<file path="src/rtl/vga_pattern_engine.sv">
// vga_pattern_engine: animated VGA test-pattern generator with frame-synchronous mode switching
module vga_pattern_engine #(
  parameter int   CW         = 2,
  parameter int   ZONE_SHIFT = 6,
  parameter int   H_ACT      = 640,
  parameter int   V_ACT      = 480,
  parameter int   H_LAST     = 799,
  parameter int   V_LAST     = 524,
  parameter logic SYNC_IDLE  = 1'b1
) (
  input  logic          clk,
  input  logic          reset,
  input  logic [9:0]    hpos,
  input  logic [9:0]    vpos,
  input  logic          display_on,
  input  logic          hsync_in,
  input  logic          vsync_in,
  input  logic [2:0]    mode,
  input  logic          mode_valid,
  input  logic          pause,
  output logic [CW-1:0] r,
  output logic [CW-1:0] g,
  output logic [CW-1:0] b,
  output logic          hsync_out,
  output logic          vsync_out,
  output logic [7:0]    frame_cnt,
  output logic [2:0]    mode_active
);
  logic [2:0]    pending_mode_q, pending_mode_d, mode_active_q, mode_active_d;
  logic [7:0]    frame_cnt_q, frame_cnt_d;
  logic [CW-1:0] r_q, r_d, g_q, g_d, b_q, b_d;
  logic          hsync_q, vsync_q;
  logic          tick, border;
  logic [2:0]    z;
  logic [7:0]    gx, gy, xr, ck, zv, v, unused_v;

  assign tick     = hpos == 10'(H_LAST) && vpos == 10'(V_LAST);
  assign z        = hpos[ZONE_SHIFT+2:ZONE_SHIFT];
  assign gx       = hpos[9:2];
  assign gy       = vpos[8:1];
  assign xr       = hpos[7:0] ^ vpos[7:0];
  assign ck       = {8{hpos[5] ^ vpos[5]}};
  assign border   = hpos == 10'd0 || hpos == 10'(H_ACT-1) || vpos == 10'd0 || vpos == 10'(V_ACT-1);
  assign unused_v = v;

  // Per-zone value for the composite ZONES pattern
  always_comb begin
    zv = 8'hff;
    case (z)
      3'd0: zv = gx;
      3'd1: zv = gy;
      3'd2: zv = xr;
      3'd3: zv = ck;
      3'd4: zv = gx + gy;
      3'd5: zv = xr + gy;
      3'd6: zv = ~xr;
      default: zv = 8'hff;
    endcase
  end

  // Pattern value for the mode being rendered this frame
  always_comb begin
    v = '0;
    case (mode_active_q)
      3'd0: v = zv;
      3'd1: v = gx + frame_cnt_q;
      3'd2: v = (hpos[7:0] + frame_cnt_q) ^ vpos[7:0];
      3'd3: v = {8{hpos[5] ^ vpos[5] ^ frame_cnt_q[5]}};
      3'd5: v = frame_cnt_q;
      3'd6: v = border ? 8'hff : 8'h00;
      default: v = '0;
    endcase
  end

  // Next-state: mode capture, frame-boundary update, blanked colour mapping
  always_comb begin
    pending_mode_d = mode_valid ? mode : pending_mode_q;
    mode_active_d  = tick ? (mode_valid ? mode : pending_mode_q) : mode_active_q;
    frame_cnt_d    = tick && !pause ? frame_cnt_q + 8'd1 : frame_cnt_q;
    r_d = !display_on ? '0 : mode_active_q == 3'd4 ? {CW{z[2]}} : v[7 -: CW];
    g_d = !display_on ? '0 : mode_active_q == 3'd4 ? {CW{z[1]}} : v[5 -: CW];
    b_d = !display_on ? '0 : mode_active_q == 3'd4 ? {CW{z[0]}} : v[3 -: CW];
  end

  // State and one-cycle output register stage
  always_ff @(posedge clk) begin
    if (reset) begin
      pending_mode_q <= '0;
      mode_active_q  <= '0;
      frame_cnt_q    <= '0;
      r_q            <= '0;
      g_q            <= '0;
      b_q            <= '0;
      hsync_q        <= SYNC_IDLE;
      vsync_q        <= SYNC_IDLE;
    end else begin
      pending_mode_q <= pending_mode_d;
      mode_active_q  <= mode_active_d;
      frame_cnt_q    <= frame_cnt_d;
      r_q            <= r_d;
      g_q            <= g_d;
      b_q            <= b_d;
      hsync_q        <= hsync_in;
      vsync_q        <= vsync_in;
    end
  end

  assign r           = r_q;
  assign g           = g_q;
  assign b           = b_q;
  assign hsync_out   = hsync_q;
  assign vsync_out   = vsync_q;
  assign frame_cnt   = frame_cnt_q;
  assign mode_active = mode_active_q;
endmodule
</file>
<file path="config.mk">
export PLATFORM = asap7
export DESIGN_NAME = vga_pattern_engine
export DESIGN_NICKNAME = d
export VERILOG_FILES = /design/src/rtl/vga_pattern_engine.sv
export SDC_FILE = /design/constraint.sdc
export NUM_CORES = 1
export LEC_CHECK = 0
export ABC_AREA = 0
export BUFFER_PORTS_ARGS = -buffer_cell BUFx2_ASAP7_75t_R
export CORE_MARGIN = 1
export CORE_UTILIZATION = 45
export CORNER = BC
export CTS_CLUSTER_DIAMETER = 15
export DETAILED_ROUTE_END_ITERATION = 8
export GPL_ROUTABILITY_DRIVEN = 0
export PLACE_DENSITY = 0.67
export SYNTH_ARGS = -nofsm -noshare
export SYNTH_HDL_FRONTEND = slang
export SYNTH_SLANG_ARGS = --single-unit
</file>
<file path="constraint.sdc">
# times in ps, capacitances in fF
create_clock -name clk -period 340 [get_ports clk]
set_input_delay 17 -clock clk [delete_from_list [all_inputs] [get_ports clk]]
set_output_delay 17 -clock clk [all_outputs]
set_load 10 [all_outputs]
</file>
==> flow_summary.json, run 1 <==
{
  "outcome": "completed",
  "share_of_cells_above_drive_strength_1": 0.441,
  "max_slew_margin": 0.769,
  "cp-startpoint": "frame_cnt[0]",
  "areaGrowthSynthToFinish_pct": 12.1,
  "cts.sinks": 22,
  "first_global_vias": 2905,
  "cts_root_buf": "BUFx2_ASAP7_75t_R",
  "maximum_number_of_pins_on_one_net_before_global_route_repair": 25,
  "drc": 0,
  "post-cts-setup-buffers": 0,
  "timing.critical_path.cells": "INVx3 -> NAND2x1 -> MAJx2 -> MAJx2 -> MAJx2 -> AOI21x1 -> AO21x1 -> FAx1 -> FAx1 -> AND2x2 -> AO21x1 -> AO221x1 -> AO221x1 -> AO221x1 -> AND3x1",
  "floorplan.die.width_um": 11.3,
  "route.detailed.wl_per_inst_um": 1.84,
  "report.final.hold_viol_count": 0,
  "post-route-min-period_ps": 325,
  "place.detailed.hpwl_um": 659,
  "grt_setup_unrepaired": "false",
  "grt_remaining_overflow": 0,
  "antenna_violating_nets_post_route": 0,
  "max_cap_viol_count": 0,
  "syn-instance-count": 331,
  "io_pins": 49,
  "worst_path_largest_cell_delay_ps": 46,
  "rrSetupSlack_ps": 15,
  "critPathLaunchType": "flop",
  "total_power_per_unit_cell_area_mw_per_mm2": 6150,
  "path_clk_slew_ps": 26,
  "yosysSeqAreaShare": 0.165,
  "core.rowCount": 34,
  "timing.final.crit_share": 0.955,
  "ctsHoldBuffers": 4,
  "synth_top_flop_cell": "DFFHQNx1_ASAP7_75t_R",
  "wire_length_of_the_first_global_routing_pass_mm": 1.31,
  "worst-path-max-fanout": 3,
  "critical_path_depth": 15,
  "final-setup-viol-count": 0,
  "synth_area_per_cell_sq_um": 0.117,
  "fp.dieArea_sq_um": 127,
  "numCtsBuffers": 3,
  "async_flop_share": 0,
  "setup_slack_ps": 15.2,
  "synthesis.area_sq_um": 38.8,
  "critical_path.reg2reg.endpoint": "r[0]",
  "post_cts.resized_instances": 0,
  "globalRouteTotalUtil": 0.0790,
  "design.core.area_sq_um": 84.8,
  "hold_class": "in2reg",
  "crit_end": "r[0]",
  "firstDrtPassIters": 4,
  "slew_viol_final": 0,
  "clkLatencyLatePin_ps": 34,
  "start_util": 0.458,
  "drt_wl_total_um": 809,
  "num_antenna_cells": 0,
  "yosys_register_bits": 22,
  "path_delay_family": "adder cells",
  "critPathRequiredTime_ps": 376,
  "totalNegativeSetupSlack_ps": 0,
  "worstReg2RegStart": "frame_cnt[0]",
  "cts_htree_levels": 1,
  "dieHeight_um": 11.3,
  "detailedPlace.worstSlack_ps": 14.5,
  "place.port_buffers": 48,
  "tritoncts": "done",
  "synth_fp_nets": 365,
  "worst-path-buf-inv": 1,
  "num_vias": 3034,
  "worst_setup_path_end_kind": "flop",
  "drt_first_iter_violations": 84,
  "worst_slew_pin_slew_ps": 74.0,
  "post_synth_num_cell_types": 47,
  "synth.yosys.warnings": 1,
  "viasPerCell": 6.90,
  "cp_data_arrival_time_ps": 361,
  "timing.clock.skew_ps": 2.40,
  "fmax_mhz": 3080,
  "cpMaxStageDelayCell": "DFFHQNx1_ASAP7_75t_R",
  "worstRegToRegCells": 15,
  "path_class": "reg2reg",
  "report.power.total_mw": 0.267,
  "cts_max_path_buffers": 2,
  "final_nets": 408,
  "power_leakage_nw": 29.5,
  "worst_ir_drop_vdd_mv": 2.40
}
worst min path at each step:
stage / cells after the start / startpoint / slack, ps / end
after floorplan: 1 / hsync_in / 22 / hsync_out
after global placement: 2 / hsync_in / 33 / hsync_out
after detailed placement: 2 / vsync_in / 33 / vsync_out
after CTS: 3 / mode[0] / 5 / pending_mode_q[0]
after global routing: 3 / mode[0] / 4 / pending_mode_q[0]
final: 3 / mode[0] / 6 / pending_mode_q[0]
per-layer routing:
| layer | routed length (um) | GRT usage |
|---|---|---|
| M6 | 0 | 0 |
| M5 | 20 | 0.0131 |
| M2 | 311 | 0.176 |
| M3 | 415 | 0.169 |
| M7 | 0 | 0 |
| M4 | 61 | 0.0220 |
through the flow:
| stage | util | instances | hold slack [ps] | area (sq um) |
|---|---|---|---|---|
| after floorplan | - | 331 | 21.5 | 38.9 |
| after global placement | 0.507 | 433 | 33.1 | 43.0 |
| after detailed placement | 0.507 | 433 | 33.2 | 43.0 |
| after CTS | 0.513 | 440 | 5.33 | 43.5 |
| after global routing | 0.513 | 440 | 4.13 | 43.5 |
| final | 0.513 | 440 | 5.91 | 43.5 |
synthesized netlist by cell type (2+ instances only):
library cell           n  share of area
MAJx2_ASAP7_75t_R      6          0.020
FAx1_ASAP7_75t_R       4          0.021
AND4x1_ASAP7_75t_R     5          0.013
XNOR2x2_ASAP7_75t_R   22          0.091
OR5x1_ASAP7_75t_R      3         0.0090
OR4x1_ASAP7_75t_R      5          0.013
INVx1_ASAP7_75t_R     35          0.039
NAND2x1_ASAP7_75t_R   19          0.043
OA211x2_ASAP7_75t_R    5          0.015
AND3x1_ASAP7_75t_R    19          0.043
DFFHQNx1_ASAP7_75t_R  22           0.17
AOI22x1_ASAP7_75t_R    3          0.011
NOR2x1_ASAP7_75t_R    11          0.025
OR2x2_ASAP7_75t_R      9          0.020
XNOR2x1_ASAP7_75t_R    2         0.0090
OR3x1_ASAP7_75t_R     12          0.027
AO32x1_ASAP7_75t_R     5          0.015
AO31x2_ASAP7_75t_R     2          0.012
AO221x1_ASAP7_75t_R   12          0.045
NOR3x1_ASAP7_75t_R     2         0.0083
BUFx2_ASAP7_75t_R      9          0.017
XOR2x2_ASAP7_75t_R    10          0.041
AND5x1_ASAP7_75t_R     2         0.0060
OA21x2_ASAP7_75t_R    10          0.026
BUFx3_ASAP7_75t_R      9          0.020
AO22x1_ASAP7_75t_R     4          0.014
AND2x2_ASAP7_75t_R    25          0.056
AOI21x1_ASAP7_75t_R    6          0.018
BUFx6f_ASAP7_75t_R     3          0.011
AO21x1_ASAP7_75t_R    27          0.061
OAI22x1_ASAP7_75t_R    2         0.0075
OAI21x1_ASAP7_75t_R    4          0.012
BUFx4f_ASAP7_75t_R     2         0.0060
AOI221x1_ASAP7_75t_R   2          0.011
state kept, by name (all words and copies together), names as in the netlist:
| name | cells |
|---|---|
| b | 2 |
| frame_cnt | 8 |
| g | 2 |
| hsync_out | 1 |
| mode_active | 3 |
| pending_mode_q | 3 |
| r | 2 |
| vsync_out | 1 |
area by class of cell:
class                           count  area, sq um
Multi-Input combinational cell    249         28.6
Sequential cell                    22         6.42
Timing Repair Buffer               61         4.58
Tap cell                           68         1.98
Inverter                           37         1.72
Fill cell                         489         41.2
Clock buffer                        3        0.219
cell families (layout without fill, tap and decap cells):
logic type                 Yosys count  after routing  synth area share
AOI/OAI and AO/OA                   86             86             0.265
xor gates and xnor gates            35             35             0.146
adders and majority gates           10             10            0.0413
DFF                                 22             22             0.165
and+or+nand+nor                    118            118             0.284
buffers and inverters               60            101            0.0980
power by group:
group | total [mW] | internal, mW | switching (mW)
registers | 0.101 | 0.100 | 0.000901
logic | 0.126 | 0.0630 | 0.0635
clock network | 0.0398 | 0.0121 | 0.0277
worst register-to-register path, delay by kind of cell, from the launching register on:
kind | cells | stage delay (ps)
DFF | 1 | 46
buffers and inverters | 1 | 11
AOI/OAI and AO/OA | 6 | 107
and+or+nand+nor | 3 | 39
adders and majority gates | 5 | 124
layout by cell type (no fill, tap or decap), drive strengths merged, types with 12 or more instances in the layout:
cell type,Yosys,final
XNOR2,24,24
INV,37,37
BUF,23,64
AND2,25,25
DFFHQN,22,22
AO21,27,27
AO221,12,12
AND3,20,20
NAND2,20,20
OR3,13,13
Note: power is estimated with default switching activity, not from simulation.
==> run 2, diff against run 1 <==
- CTS_CLUSTER_DIAMETER: 15 -> 8
- HOLD_SLACK_MARGIN: not set -> 10.0
==> run 2 against run 1 <==
  * Non-clock buffer count grew 7
  * Count of clock-buffer cells in the layout unchanged
  * Routed wire length rose by 0.74%
  * Die area stayed put
  * Critical path type unchanged
  * Combinational power about the same
  * Sequential power about the same
  * Largest power group unchanged
  * Setup slack worse by 0.57 ps
  * Core utilization rose by 0.60 points
  * Maximum frequency down 0.18%
  * Sequential share of layout area fell by 0.17 points
  * Sequential cell count is the same
==> flow_summary.json, run 2 (synthesis gave the netlist of run 1 again) <==
{
  "drc": 0,
  "final-setup-viol-count": 0,
  "path_clk_slew_ps": 26,
  "ctsHoldBuffers": 11,
  "floorplan.die.width_um": 11.3,
  "worstRegToRegCells": 15,
  "outcome": "completed",
  "dieHeight_um": 11.3,
  "timing.critical_path.cells": "INVx3 -> NAND2x1 -> MAJx2 -> MAJx2 -> MAJx2 -> AOI21x1 -> AO21x1 -> FAx1 -> FAx1 -> AND2x2 -> AO21x1 -> AO221x1 -> AO221x1 -> AO221x1 -> AND3x1",
  "post_cts.resized_instances": 0,
  "cpMaxStageDelayCell": "DFFHQNx1_ASAP7_75t_R",
  "numCtsBuffers": 3,
  "antenna_violating_nets_post_route": 0,
  "post-route-min-period_ps": 325,
  "report.power.total_mw": 0.270,
  "design.core.area_sq_um": 84.8,
  "fmax_mhz": 3070,
  "commonest_cells_after_routing_fill_and_taps_aside": "BUFx2_ASAP7_75t_R (62), INVx1_ASAP7_75t_R (34), AO21x1_ASAP7_75t_R (27)",
  "cts_htree_levels": 1,
  "report.final.hold_viol_count": 0,
  "instances_no_fill": 447,
  "finalHoldWorstSlack_ps": 11.6,
  "m3_routed_length_um": 413,
  "num_antenna_cells": 0,
  "globalRouteTotalUtil": 0.0796,
  "placed_cell_area_sq_um": 43.0,
  "worst-path-max-fanout": 3,
  "areaGrowthSynthToFinish_pct": 13.4,
  "pwr-share-clk": 0.150,
  "maximum_number_of_pins_on_one_net_before_global_route_repair": 25,
  "final_core_utilization": 0.519,
  "cts.sinks": 22,
  "worst_setup_path_end_kind": "flop",
  "hold_class": "in2reg",
  "largest_register_ffs": 8,
  "critPathRequiredTime_ps": 376,
  "worstReg2RegStart": "frame_cnt[0]",
  "seqPwrFrac": 0.374,
  "io_pins": 49,
  "critical_path.reg2reg.endpoint": "r[0]",
  "tritoncts": "done",
  "dr_wl_m4_um": 56,
  "start_util": 0.458,
  "worst_ir_drop_vdd_mv": 2.44,
  "power_leakage_nw": 29.8,
  "clkLatencyLatePin_ps": 35,
  "grt_remaining_overflow": 0,
  "setup_slack_ps": 14.7,
  "viasPerCell": 6.89,
  "total_power_per_unit_cell_area_mw_per_mm2": 6140,
  "whs_endpoint": "frame_cnt[0]",
  "detailedPlace.worstSlack_ps": 14.5,
  "timing.final.crit_share": 0.957,
  "final_nets": 415,
  "core.rowCount": 34,
  "share_of_cells_above_drive_strength_1": 0.451,
  "route.detailed.wl_per_inst_um": 1.82,
  "min_from": "pause",
  "max_cap_viol_count": 0,
  "net_switching_power_figure_mw": 0.0934,
  "cts_max_path_buffers": 2,
  "rrSetupSlack_ps": 15,
  "power.internal_mw": 0.177,
  "max_slew_margin": 0.768,
  "place.detailed.hpwl_um": 659,
  "worst_path_largest_cell_delay_ps": 47,
  "timing.clock.skew_ps": 2.60,
  "drt_wl_total_um": 815,
  "placed_cell_count": 433,
  "switching_share": 0.346,
  "num_vias": 3079,
  "layout_commonest_cell": "BUFx2_ASAP7_75t_R",
  "fillCellCount": 491,
  "firstDrtPassIters": 3,
  "totalNegativeSetupSlack_ps": 0,
  "comb_power_share": 0.475,
  "fp.dieArea_sq_um": 127,
  "routed_length_on_m2_um": 321,
  "drt_first_iter_violations": 98,
  "post-cts-setup-buffers": 0,
  "path_class": "reg2reg",
  "cts_root_buf": "BUFx2_ASAP7_75t_R",
  "hold-path-cell-count": 4,
  "design_area_sq_um": 44.0,
  "critPathLaunchType": "flop",
  "wire_length_of_the_first_global_routing_pass_mm": 1.32,
  "grt_setup_unrepaired": "false",
  "cp_data_arrival_time_ps": 362,
  "place.port_buffers": 48,
  "worst_slew_pin_slew_ps": 74.1,
  "first_global_vias": 2960,
  "slew_viol_final": 0
}
[run 2: changes by cell type in the layout (fill, tap and decap cells not counted)]
| cell | delta |
|---|---|
| BUFx2_ASAP7_75t_R | +7 |
[run 2: power by group through the flow]
stage	Sequential, mW	Clock, mW	Combinational [mW]
6_report	0.101	0.0406	0.128
5_1_grt	0.101	0.0434	0.133
4_1_cts	0.101	0.0414	0.128
3_5_place_dp	0.105	0	0.125
3_3_place_gp	0.105	0	0.125
2_1_floorplan	0.105	0	0.110
[run 2: worst max path at each step]
stage                     depth (start not counted)          from    to
final                                            15  frame_cnt[0]  r[0]
after global routing                             15  frame_cnt[0]  r[0]
after CTS                                        15  frame_cnt[0]  r[0]
after detailed placement                         15  frame_cnt[0]  r[0]
after global placement                           15  frame_cnt[0]  r[0]
after floorplan                                  15  frame_cnt[0]  r[0]
[run 2: metal layers]
layer,GRT usage,vias up,share of wire
M2,0.177,1678,0.39
M7,0,-,0
M4,0.0220,28,0.069
M3,0.170,131,0.51
M6,0,0,0
M1,-,1242,-
M5,0.0147,0,0.028
[run 2: layout make-up]
class | instances | area, sq um | area share
clock buffer | 3 | 0.219 | 0.00497
inverter | 37 | 1.72 | 0.0391
multi-input combinational | 249 | 28.6 | 0.650
sequential | 22 | 6.42 | 0.146
tap | 68 | 1.98 | 0.0450
timing repair buffer | 68 | 5.09 | 0.116
[run 2: worst max-delay path: cells and delay by family, from the launching register on]
kind	cells	cell delay, ps
DFF	1	47
adders and majority gates	5	123
buffers and inverters	1	10
and+or+nand+nor	3	39
AOI/OAI and AO/OA	6	106
